**config.mk**
```make
export PLATFORM = ihp-sg13g2
export DESIGN_NAME = crazy_elevator_ctrl
export DESIGN_NICKNAME = d
export VERILOG_FILES = /design/src/rtl/crazy_elevator_ctrl.sv
export SDC_FILE = /design/constraint.sdc
export NUM_CORES = 1
export LEC_CHECK = 0
export ABC_AREA = 0
export BUFFER_PORTS_ARGS = -buffer_cell sg13g2_buf_2
export CAP_MARGIN = 10
export CORE_UTILIZATION = 50
export DETAILED_ROUTE_END_ITERATION = 16
export GPL_TIMING_DRIVEN = 0
export HOLD_SLACK_MARGIN = 0.02
export MAX_ROUTING_LAYER = Metal4
export PLACE_DENSITY = 0.68
export SLEW_MARGIN = 20
export SYNTH_ARGS = -nofsm -noshare
export SYNTH_HDL_FRONTEND = slang
export SYNTH_SLANG_ARGS = --single-unit
```
**constraint.sdc**
```tcl
create_clock -name clk -period 2.6 [get_ports clk]
set_input_delay 0.13 -clock clk [delete_from_list [all_inputs] [get_ports clk]]
set_output_delay 0.13 -clock clk [all_outputs]
set_load 0.005 [all_outputs]
```
**src/rtl/crazy_elevator_ctrl.sv**
```systemverilog
// rtl/crazy_elevator_ctrl.sv - four-floor elevator controller
// Collects floor calls into a pending vector and services them with a direction-preferring FSM.
module crazy_elevator_ctrl #(
   parameter int unsigned TRAVEL_CYCLES = 8,
   parameter int unsigned DOOR_CYCLES   = 6
) (
   input  logic       clk,
   input  logic       rst_n,
   input  logic [3:0] call_req,
   output logic [1:0] floor,
   output logic       motor_up,
   output logic       motor_down,
   output logic       door_open,
   output logic [3:0] pending,
   output logic       busy
);

   typedef enum logic [1:0] {
      S_IDLE      = 2'd0,
      S_MOVE_UP   = 2'd1,
      S_MOVE_DOWN = 2'd2,
      S_DOOR      = 2'd3
   } state_t;

   state_t      state_q, state_d, sel_state;
   logic [1:0]  floor_q, floor_d, floor_up, floor_dn;
   logic [3:0]  pending_q, pending_d, drop_mask, clr_mask;
   logic [15:0] cnt_q, cnt_d;
   logic        dir_q, dir_d;
   logic        above, below, arrive, travel_done, door_done;

   always_ff @(posedge clk or negedge rst_n) begin
      if (!rst_n) begin
         state_q   <= S_IDLE;
         floor_q   <= 2'd0;
         pending_q <= 4'b0000;
         dir_q     <= 1'b1;
         cnt_q     <= 16'd0;
      end else begin
         state_q   <= state_d;
         floor_q   <= floor_d;
         pending_q <= pending_d;
         dir_q     <= dir_d;
         cnt_q     <= cnt_d;
      end
   end

   always_comb begin
      above       = 1'b0;
      below       = 1'b0;
      state_d     = state_q;
      floor_d     = floor_q;
      arrive      = 1'b0;
      floor_up    = floor_q + 2'd1;
      floor_dn    = floor_q - 2'd1;
      travel_done = (cnt_q == 16'(TRAVEL_CYCLES - 1));
      door_done   = (cnt_q == 16'(DOOR_CYCLES - 1));

      for (int i = 0; i < 4; i++) begin
         if (pending_q[i] && (2'(i) > floor_q)) above = 1'b1;
         if (pending_q[i] && (2'(i) < floor_q)) below = 1'b1;
      end

      // Keep going the current way while work remains there, otherwise prefer down.
      if (dir_q && above)  sel_state = S_MOVE_UP;
      else if (below)      sel_state = S_MOVE_DOWN;
      else if (above)      sel_state = S_MOVE_UP;
      else                 sel_state = S_IDLE;

      case (state_q)
         S_IDLE: state_d = pending_q[floor_q] ? S_DOOR : sel_state;
         S_MOVE_UP: begin
            if (travel_done) begin
               arrive  = 1'b1;
               floor_d = floor_up;
               if (pending_q[floor_up]) state_d = S_DOOR;
            end
         end
         S_MOVE_DOWN: begin
            if (travel_done) begin
               arrive  = 1'b1;
               floor_d = floor_dn;
               if (pending_q[floor_dn]) state_d = S_DOOR;
            end
         end
         S_DOOR: if (door_done) state_d = sel_state;
         default: state_d = S_IDLE;
      endcase

      if ((state_d != state_q) || arrive || (state_q == S_IDLE)) cnt_d = 16'd0;
      else                                                       cnt_d = cnt_q + 16'd1;

      if (state_d == S_MOVE_UP)        dir_d = 1'b1;
      else if (state_d == S_MOVE_DOWN) dir_d = 1'b0;
      else                             dir_d = dir_q;

      // A call for the floor whose door is already open is simply ignored.
      drop_mask = (state_q == S_DOOR) ? (4'b0001 << floor_q) : 4'b0000;
      clr_mask  = ((state_d == S_DOOR) && (state_q != S_DOOR)) ? (4'b0001 << floor_d) : 4'b0000;
      pending_d = (pending_q | (call_req & ~drop_mask)) & ~clr_mask;
   end

   assign floor      = floor_q;
   assign pending    = pending_q;
   assign motor_up   = (state_q == S_MOVE_UP);
   assign motor_down = (state_q == S_MOVE_DOWN);
   assign door_open  = (state_q == S_DOOR);
   assign busy       = (state_q != S_IDLE);

endmodule

```
# Word level (Yosys, flattened, before mapping)
# Cells that the tools add are included.
# classes
addsub	3
magnitude_cmp	9
n_eq_ne	10
n_shift	2
n_mux	32
bitwise_logic	5
n_reduce_logical	14
# ops
op	n
16-bit by 3-bit == test with 1-bit output, second input constant	2
2-bit 2-to-1 mux	10
16-bit by 1-bit adder with 16-bit output, second input constant	1
16-bit 2-to-1 mux	1
1-bit 2-to-1 mux	14
2-bit by 3-bit less-than comparator with 1-bit output, second input constant	3
4-bit AND	2
2-bit == test, second input constant	4
1-bit logical AND	8
4-bit 2-to-1 mux	2
4-bit inverter	2
2-bit case mux with 4 select lines	1
1-bit by 2-bit << shifter with 4-bit output, first input constant	2
1-bit binary-select mux with 2-bit select	3
2-bit by 1-bit == test with 1-bit output, second input constant	2
2-bit greater-than comparator, first input constant	2
1-bit by 2-bit less-than comparator with 1-bit output, first input constant	2
4-bit bitwise OR	1
2-bit case mux with 2 select lines	1
2-bit nonzero test	2
2-bit by 1-bit adder with 2-bit output, second input constant	1
1-bit by 2-bit greater-than comparator with 1-bit output, first input constant	1
2-bit zero test	1
1-bit logical OR	2
other kinds (5)	5
# totals
ff_bits	25
in_bits	6
word_cells	80

# Depth between registers and ports, before layout
# Gate-level depths: netlist of run 1.
# depth
depth_word	15
depth_mapped	8
ltp_nobuf	8

# Least setup slack after synthesis of run 1
# No wires, ideal clock.
# synth_path
kind	register -> register
startpoint	register cnt_q[1]
endpoint	register cnt_q[15]
setup_time_ns	0.124
t_arrival_ns	1.165
t_required_ns	2.476
setup_slack_ns	1.310
stages_incl_launch_ff	8
path_cell_list	dfrbpq_1 > nand4_1 > nor2_2 > nand4_1 > nor2_2 > nand4_1 > xor2_1 > nor2_1
# synth_between
elab_chain_cells	7
# synth_lines
item	line_no	source
start: declaration	28	logic [15:0] cnt_q, cnt_d;
start signal: assignment	44	cnt_q <= cnt_d;
16-bit by 3-bit == test with 1-bit output, on equally long branches	57, 56	
2-bit 2-to-1 mux, on equally long branches	86, 73, 80	
2-bit case mux with 4 select lines	70	case (state_q)
2-bit != test	90	if ((state_d != state_q) || arrive || (state_q == S_IDLE)) cnt_d = 16'd0;
1-bit logical OR (2 in series)	90	
16-bit 2-to-1 mux *	90	
named net cnt_d[15]	28	
# The timed path passes the listed nets; every way through them passes the cells marked *.
# A chain may end at the register's enable or synchronous reset.

# Final worst setup path of run 1
# layout_path
startpoint	register cnt_q[10]
endpoint	register cnt_q[9]
# layout_between
elab_chain_cells	7
# layout_lines
item	line_no
16-bit by 3-bit == test with 1-bit output, on equally long branches	57, 56
2-bit 2-to-1 mux, on equally long branches	86, 73, 80
2-bit case mux with 4 select lines	70
2-bit != test	90
1-bit logical OR * (2 in series)	90
16-bit 2-to-1 mux *	90
named net cnt_d[9]	28
# Marked as above.

==> results of run 1 <==
==> cell usage in the layout, fill, tap and decap left out, drive strengths merged <==
cell type / count
a21o: 2
a21oi: 10
a22oi: 3
and2: 4
and3: 1
buf: 30
dfrbpq: 25
inv: 12
mux4: 3
nand2: 15
nand2b: 5
nand3: 5
nand4: 5
nor2: 22
nor2b: 5
nor3: 2
nor4: 3
o21ai: 9
or2: 4
xnor2: 8
xor2: 10
==> where the power goes <==
group          internal (mW)  switching (mW)
sequential             0.496        0.000246
clock                 0.0746          0.0859
combinational        0.00329         0.00632
==> cell families (layout without fill, tap and decap cells) <==
group / Yosys count / after routing / share of synthesized area, %
buffers and inverters: 12 / 42 / 3.40
XOR/XNOR: 18 / 18 / 10.2
flip-flops: 25 / 25 / 47.9
AO/OA/AOI/OAI: 24 / 24 / 9.22
AND/OR/NAND/NOR: 71 / 71 / 24.8
multiplexers: 3 / 3 / 4.47
==> flip-flops by register name (all words and copies together) (netlist names) <==
register  count
cnt_q        16
pending       4
floor         2
state_q       2
dir_q         1
==> area by class of cell <==
type | instances | area, um^2
buffer | 3 | 38.1
fill | 266 | 2000
clock inverter | 3 | 16.3
multi-input combinational | 116 | 1250
sequential | 25 | 1220
clock buffer | 5 | 72.6
timing repair buffer | 22 | 187
inverter | 9 | 49.0
==> routing by layer <==
metal   track usage (%)  vias to the layer above
Metal1                -                      600
Metal2             15.8                      503
Metal3             7.75                       19
Metal4                0                        0
Metal5                -                        -
==> worst paths after layout <==
| check | from | to | cells past startpoint |
|---|---|---|---|
| max | cnt_q[10] | cnt_q[9] | 7 |
| min | call_req[0] | pending[0] | 3 |
| max reg2reg | cnt_q[10] | cnt_q[9] | 7 |
| min reg2reg | cnt_q[0] | cnt_q[0] | 1 |
| max in group asynchronous | rst_n | cnt_q[15] | 4 |
| min in group asynchronous | rst_n | state_q[1] | 2 |
==> critical path, delay by kind of cell, from the launching register on <==
kind                   cells  cell delay (ps)
flip-flops                 1              210
AO/OA/AOI/OAI              1              310
AND/OR/NAND/NOR            4              720
buffers and inverters      2              330
==> metrics by stage <==
| step | hold slack, ps | instances | power, mW | utilization [%] | setup slack [ps] |
|---|---|---|---|---|---|
| 3_5_place_dp | 319 | 175 | 0.513 | 56.8 | 884 |
| 2_1_floorplan | 227 | 153 | 0.504 | - | 1310 |
| 5_1_grt | 99.0 | 183 | 0.689 | 58.6 | 764 |
| 3_3_place_gp | 306 | 168 | 0.511 | 55.7 | 1120 |
| 4_1_cts | 104 | 183 | 0.674 | 58.6 | 868 |
| 6_report | 112 | 183 | 0.667 | 58.6 | 908 |
==> flow_summary.ini, run 1 <==
[outcome]
status = finished clean

[synth]
yosys-top-cells-area = dfrbpq_1 (48%), xor2_1 (5.7%), nor2_1 (5.4%)
yosys.area.top_type = dfrbpq_1
postSynthCellCount = 153
netlist_area_um2 = 2560
yosysSeqAreaShare_pct = 47.9
synth_warnings = 1
synth-seq-cells = 25
synth_cell_type_count = 26
synth_common_cells = dfrbpq_1 (25), nor2_1 (19), nand2_1 (15), xor2_1 (10)
netlist.area_leader.share_pct = 47.9
ys_dominant_reg_cell = dfrbpq_1
syn-num-nets = 159
syn_avg_cell_area_um2 = 16.7
synth_most_common_cell = dfrbpq_1

[worst_setup_path]
crit_slowest_cell = o21ai_1
worstPathCellList = nor4_1 > nand4_1 > or2_1 > o21ai_1 > buf_8 > buf_1 > nor2_1
end_kind = flip-flop
path_class = reg2reg
critical_path_required_ps = 2670
critPathMaxStageDelay_ps = 310
start_kind = flip-flop
rrSetupSlack_ps = 910
worst_ep_arrival_time_ps = 1770
crit_path_max_fanout = 8

[routing]
dr_total_vias = 1122
wire_per_inst_um = 22.8
dr.pass1.iters = 6
highest_layer = Metal4
drtIter0Drc = 69
viasPerCell = 6.13
totalWireLength_um = 4170
wl_metal3_um = 1600
wl_metal2_um = 2490
ant_nets = 0
drcViolationCount = 0
route.metal4.wl_um = 76

[run]
cap_violations = 0

[die]
die_w_um = 107
io_pins = 16
die_y_um = 107
core_area_um2 = 4830
row_count = 18
die_area_um2 = 11300
initial_core_util_pct = 52.9
taps = 0

[clock_network]
clk_pin_slew_ps = 50
cts_buffers = 5
post-cts-setup-buffers = 0
clockRootBuffer = buf_4
cts_resized = 0
cts_num_sinks = 25
clock_latency_ps = 200
htreeDepth = 2
cts_tree = built
cts_buffer_depth = 2
postCtsHoldBufs = 0

[grt]
grt_max_degree = 9
overflow = 0
grt_pass1_vias = 1126
antenna_found_initial = 0
grtUsageTotal_pct = 7.83
grt_pass1_wl_um = 6940

[timing]
maxSlewHeadroom_pct = 85.5
worst_pin_slew_ps = 363
maxSlewViolCount = 0
hold_violations = 0
fin_crit_sh_pct = 65.1
fin_skew_ps = 5.04
fmax_ghz = 0.591
tns_ps = 0
rsz0062_at_grt = no
setup_viol = 0
post-route-min-period_ps = 1690
drv_fanout = 0

[final_layout]
finalInstanceArea_um2 = 2830
drive_gt1_share_pct = 15.8
num_antenna_cells = 0
area_growth_pct = 10.8
fin_nets = 188

[placed_design]
port_buffers = 15
gp_congestion = 0.607
dp_hpwl_um = 3110
placed_cell_area_um2 = 2750

[power_and_ir_drop]
vdd_ir_drop_max_uv = 2700
p_leak_nw = 138
power_density_nw_per_um2 = 235

[hold_path]
hold_path_class = in2reg
(Power assumes the default switching activity.)
==> run 2: changes to the inputs <==
- ABC_AREA: 0 -> 1
- clock period: 2.6 -> 1.64 ns (I/O delays scaled with it)
==> run 2 against run 1 <==
Net effect:
- clock skew fell by 2.1 ps
- sequential power increased by 100%
- clock power is 56% higher
- power rose to 2.8 times the previous value
- cell area rose by 5.9%
- sequential cell count did not move
==> flow_summary.ini, run 2 <==
[outcome]
status = finished clean

[worst_setup_path]
worst_ep_arrival_time_ps = 1600
start_kind = flip-flop
critical_path.most_common_cell = nor3_2
crit_slowest_cell = dfrbpq_1
crit_path_max_fanout = 4
worstPathCellList = nand2_2 > nor3_2 > nand4_1 > nor3_2 > nand4_1 > nor3_2 > nand2_2 > nand2b_2 > nor2b_2
path_class = reg2reg
crit_family = simple AND/OR/NAND/NOR gates
crit_buf_inv = 0
critical_path_required_ps = 1720
critPathMaxStageDelay_ps = 220
end_kind = flip-flop

[power_and_ir_drop]
power_density_nw_per_um2 = 623
comb_power_share_pct = 32.7
power.internal_mw = 1.31
p_sw_mw = 0.565
power.total_mw = 1.87
p_clk_share_pct = 13.4
p_sw_share_pct = 30.2
power.share.sequential_pct = 53.9
p_leak_nw = 127
vdd_ir_drop_max_uv = 3580

[routing]
drcViolationCount = 0
highest_layer = Metal4
route.metal4.wl_um = 175
ant_nets = 0
dr_total_vias = 1343
totalWireLength_um = 4570
viasPerCell = 5.74
wire_per_inst_um = 19.5
drtIter0Drc = 86
dr.pass1.iters = 4
wl_metal3_um = 1910
wl_metal2_um = 2490

[die]
die_y_um = 107
taps = 0
die_w_um = 107
io_pins = 16
row_count = 18
initial_core_util_pct = 53.1
core_area_um2 = 4870
die_area_um2 = 11400

[final_layout]
num_antenna_cells = 0
layout_common_cells = inv_1 (35), nor2_1 (32), nand2_1 (25)
fin_nets = 239
area_growth_pct = 16.2
layout_commonest_cell = inv_1
layout.cells.non_filler = 234
drive_gt1_share_pct = 17.5
top_register = cnt_q
largest_reg_flops = 16
final_util_pct = 61.7

[timing]
fin_skew_ps = 2.94
holdWs_ps = 93.5
setup_viol = 0
drv_fanout = 0
fmax_ghz = 0.657
worst_pin_slew_ps = 224
maxSlewViolCount = 0
post-route-min-period_ps = 1520
hold_violations = 0
fin_crit_sh_pct = 92.9
fin_ws_ps = 117
maxSlewHeadroom_pct = 91.1

[placed_design]
dp_hpwl_um = 3440
dp_cells = 212
port_buffers = 15
gp_congestion = 0.554
place_worst_setup_slack_ps = -144

[grt]
antenna_found_initial = 0
grt_pass1_vias = 1244
grt_pass1_wl_um = 7080
grt_max_degree = 9
grtUsageTotal_pct = 7.97
overflow = 0

[clock_network]
htreeDepth = 2
cts_buffer_depth = 2
cts_buffers = 5
cts_num_sinks = 25
cts_tree = built
clk_pin_slew_ps = 50
clockRootBuffer = buf_4
clock_latency_ps = 190

[synth]
yosys-top-cells-area = dfrbpq_1 (47%), nor2_1 (9.6%), nand2_1 (8.4%)
yosysSeqAreaShare_pct = 47.4
synth_warnings = 1
syn-num-nets = 198
synth_cell_type_count = 24
ys_dominant_reg_cell = dfrbpq_1
synth-seq-cells = 25
synth_common_cells = inv_1 (34), nor2_1 (34), nand2_1 (30), dfrbpq_1 (25), nor3_1 (15)
netlist_area_um2 = 2580
yosys.area.top_type = dfrbpq_1
syn_avg_cell_area_um2 = 13.5
netlist.area_leader.share_pct = 47.4
postSynthCellCount = 192

[run]
cap_violations = 0

[hold_path]
hold_path_class = in2reg
[run 2: cell count changes after synthesis, moves of 4 or more]
cell / delta
o21ai_1: -4
xnor2_1: -5
nor3_1: +13
nand2_1: +15
a21oi_1: +4
nor2_1: +15
inv_1: +25
xor2_1: -10
[run 2: power by group through the flow]
stage / Sequential (mW) / Combinational, mW / Clock [mW]
2_1_floorplan: 1.00 / 0.353 / 0
3_3_place_gp: 1.01 / 0.510 / 0
3_5_place_dp: 1.01 / 0.541 / 0
4_1_cts: 1.00 / 0.575 / 0.258
5_1_grt: 1.02 / 0.684 / 0.279
6_report: 1.01 / 0.611 / 0.251
[run 2: timing repair]
action                     in CTS  in global routing
pin swaps                       2                  9
setup buffers                   2                 12
setup endpoints to repair       9                  9
gates resized for setup         5                 10
hold buffers                    0                  0
[run 2: layer usage]
layer	track usage, %	vias up
Metal1	-	718
Metal2	16.4	591
Metal3	7.59	34
Metal4	0	0
Metal5	-	-
[run 2: layout make-up]
| cell class | count | area, um^2 |
|---|---|---|
| sequential | 25 | 1230 |
| inverter | 34 | 192 |
| multi-input combinational | 131 | 1190 |
| timing repair buffer | 34 | 281 |
| clock buffer | 5 | 72.6 |
| buffer | 2 | 23.6 |
| clock inverter | 3 | 16.3 |
| fill | 282 | 1870 |
[run 2: cells by family (layout without fill, tap and decap cells)]
family / count (synthesis) / in the layout / synth area share (%)
buf+inv: 36 / 78 / 7.87
compound gates: 20 / 20 / 7.30
mux: 1 / 1 / 0.702
simple gates: 107 / 107 / 35.0
flops: 25 / 25 / 47.4
xor+xnor: 3 / 3 / 1.69
[run 2: tightest hold or removal path, cell delays in order]
cell	delay (ps)
buf_2	60
a21oi_1	80
nor2_1	40
[run 2: worst paths after layout]
| check | from | endpoint | slack [ps] | depth (start not counted) |
|---|---|---|---|---|
| worst max-delay path | cnt_q[1] | cnt_q[15] | 120 | 9 |
| worst min-delay path | call_req[2] | pending[2] | 90 | 3 |
| worst max register to register | cnt_q[1] | cnt_q[15] | 120 | 9 |
| worst min register to register | cnt_q[0] | cnt_q[0] | 280 | 1 |
| max in group asynchronous | rst_n | cnt_q[14] | 1120 | 3 |
| min in group asynchronous | rst_n | floor[0] | 230 | 2 |
[run 2: stage by stage]
step           area, um^2  setup TNS [ps]
2_1_floorplan        2580               0
3_3_place_gp         2720               0
3_5_place_dp         2760           -1020
4_1_cts              2880               0
5_1_grt              3000           -6.96
6_report             3000               0
==> run 3: changes to the inputs <==
- clock period: 1.64 -> 1.55 ns (I/O delays scaled with it)
==> run 3 against run 2 <==
Net effect:
- critical path depth is the same
- highest routed layer unchanged
- combinational power rose by 12%
- cell area is 1.3% higher
- final cell count unchanged
- first-iteration DRC count up 10%
- sequential power up 6%
- core utilization is 0.82 points higher
- fmax up 5.6%
- clock power grew 6%
- global-route usage increased by 0.078 points
==> flow_summary.ini, run 3 (same netlist as run 2, synthesis figures left out) <==
[outcome]
status = finished clean

[clock_network]
cts_buffers = 5
clk_pin_slew_ps = 50
clockRootBuffer = buf_4
postCtsHoldBufs = 0
htreeDepth = 2
clock_latency_ps = 200
cts_num_sinks = 25
cts_tree = built
cts_buffer_depth = 2

[power_and_ir_drop]
p_leak_nw = 125
p_sw_mw = 0.613
p_clk_share_pct = 13.2
power.share.sequential_pct = 53.0
vdd_ir_drop_max_uv = 4680
power.internal_mw = 1.40
power_density_nw_per_um2 = 663
p_sw_share_pct = 30.4
comb_power_share_pct = 33.8

[final_layout]
num_antenna_cells = 0
largest_reg_flops = 16
finalInstanceArea_um2 = 3040
drive_gt1_share_pct = 20.1
final.fill_count = 280
layout_commonest_cell = inv_1
multi_input_area_um2 = 1220
layout.cells.non_filler = 234
top_register = cnt_q
area_growth_pct = 17.7
seqCellArea_um2 = 1230
layout_common_cells = inv_1 (35), nor2_1 (31), nand2_1 (24)
fin_nets = 239

[worst_setup_path]
end_kind = flip-flop
r2r_start = cnt_q[1]
crit_path_max_fanout = 4
path_class = reg2reg
rr_endpoint = cnt_q[15]
start_kind = flip-flop
worst_ep_arrival_time_ps = 1520
r2r_cells = 9
rrSetupSlack_ps = 110
critical_path_required_ps = 1630

[placed_design]
port_buffers = 15
gp_congestion = 0.554
dp_hpwl_um = 3440
dp_cells = 212
placed_cell_area_um2 = 2760

[routing]
ant_nets = 0
wire_per_inst_um = 19.8
dr.pass1.iters = 4
drcViolationCount = 0
totalWireLength_um = 4620
dr_total_vias = 1354
drtIter0Drc = 95
viasPerCell = 5.79

[grt]
grt_pass1_vias = 1248
grt_max_degree = 9
grt_pass1_wl_um = 7140
antenna_found_initial = 0
grtUsageTotal_pct = 8.05
overflow = 0

[timing]
maxSlewViolCount = 0
setup_viol = 0
maxSlewHeadroom_pct = 90.7
worst_pin_slew_ps = 233
hold_violations = 0
fin_skew_ps = 2.20
fin_crit_sh_pct = 93.1
post-route-min-period_ps = 1440
fmax_ghz = 0.693
drv_fanout = 0

[die]
initial_core_util_pct = 53.1
core_area_um2 = 4870
row_count = 18
io_pins = 16
die_w_um = 107
die_area_um2 = 11400
taps = 0
die_y_um = 107

[hold_path]
hold_depth = 3
min_to = pending[2]
min_from = call_req[2]
hold_path_class = in2reg

[run]
cap_violations = 0
-- run 3: changes by cell type in the layout (fill, tap and decap cells not counted), moves of 2 or more --
cell      delta
nor3_2       +3
nor3_1       -3
dfrbpq_1     -2
dfrbpq_2     +2
-- run 3: worst max path at each step --
stage             start         to  slack, ps  cells past startpoint
5_1_grt        cnt_q[1]  cnt_q[15]        -20                      9
6_report       cnt_q[1]  cnt_q[15]        110                      9
3_3_place_gp   cnt_q[0]  cnt_q[15]        -70                      9
2_1_floorplan  cnt_q[0]  cnt_q[15]        150                      9
4_1_cts        cnt_q[9]  cnt_q[14]          6                     13
3_5_place_dp   floor[0]  cnt_q[14]       -230                     16
-- run 3: cell type report --
| class | instances | share of cell area (%) |
|---|---|---|
| Timing Repair Buffer | 35 | 9.79 |
| Clock buffer | 5 | 2.39 |
| Inverter | 34 | 6.32 |
| Sequential cell | 25 | 40.5 |
| Multi-Input combinational cell | 131 | 40.0 |
| Clock inverter | 3 | 0.537 |
| Buffer | 1 | 0.477 |
-- run 3: timing repair --
action	in CTS	in global routing
setup buffers	4	11
endpoints found under the hold margin	0	0
pin swaps	4	10
resized for setup	8	15
setup endpoints to repair	13	15
-- run 3: worst max-delay path, stage by stage, from the launching register on --
cell,delay (ps)
dfrbpq_1,220
nand2_2,80
nor3_2,120
nand4_1,180
nor3_2,140
nand4_1,180
nor3_2,180
nand2_2,90
nand2b_2,40
nor2b_2,90
-- run 3: power by group through the flow --
stage | combinational [mW] | sequential, mW | clock (mW)
after floorplan | 0.373 | 1.06 | 0
after global placement | 0.539 | 1.07 | 0
after detailed placement | 0.573 | 1.07 | 0
after CTS | 0.624 | 1.06 | 0.273
after global routing | 0.758 | 1.08 | 0.296
final | 0.682 | 1.07 | 0.265
-- run 3: routing by layer --
metal / track usage (%) / vias to the layer above / wire length [um]
Metal1: - / 719 / -
Metal2: 16.7 / 597 / 2500
Metal3: 7.56 / 38 / 1920
Metal4: 0 / 0 / 199
Metal5: - / - / 0
-- run 3: per-stage QoR --
stage / power [mW] / hold slack, ps / worst slack, ps / utilization [%] / TNS (ps)
CTS: 1.96 / 89.9 / 5.74 / 59.7 / 0
finish: 2.02 / 87.9 / 107 / 62.5 / 0
floorplan: 1.44 / 175 / 149 / - / 0
global route: 2.13 / 101 / -22.2 / 62.5 / -37.8
detailed placement: 1.65 / 296 / -234 / 56.6 / -1860
global placement: 1.61 / 282 / -70.8 / 55.9 / -321
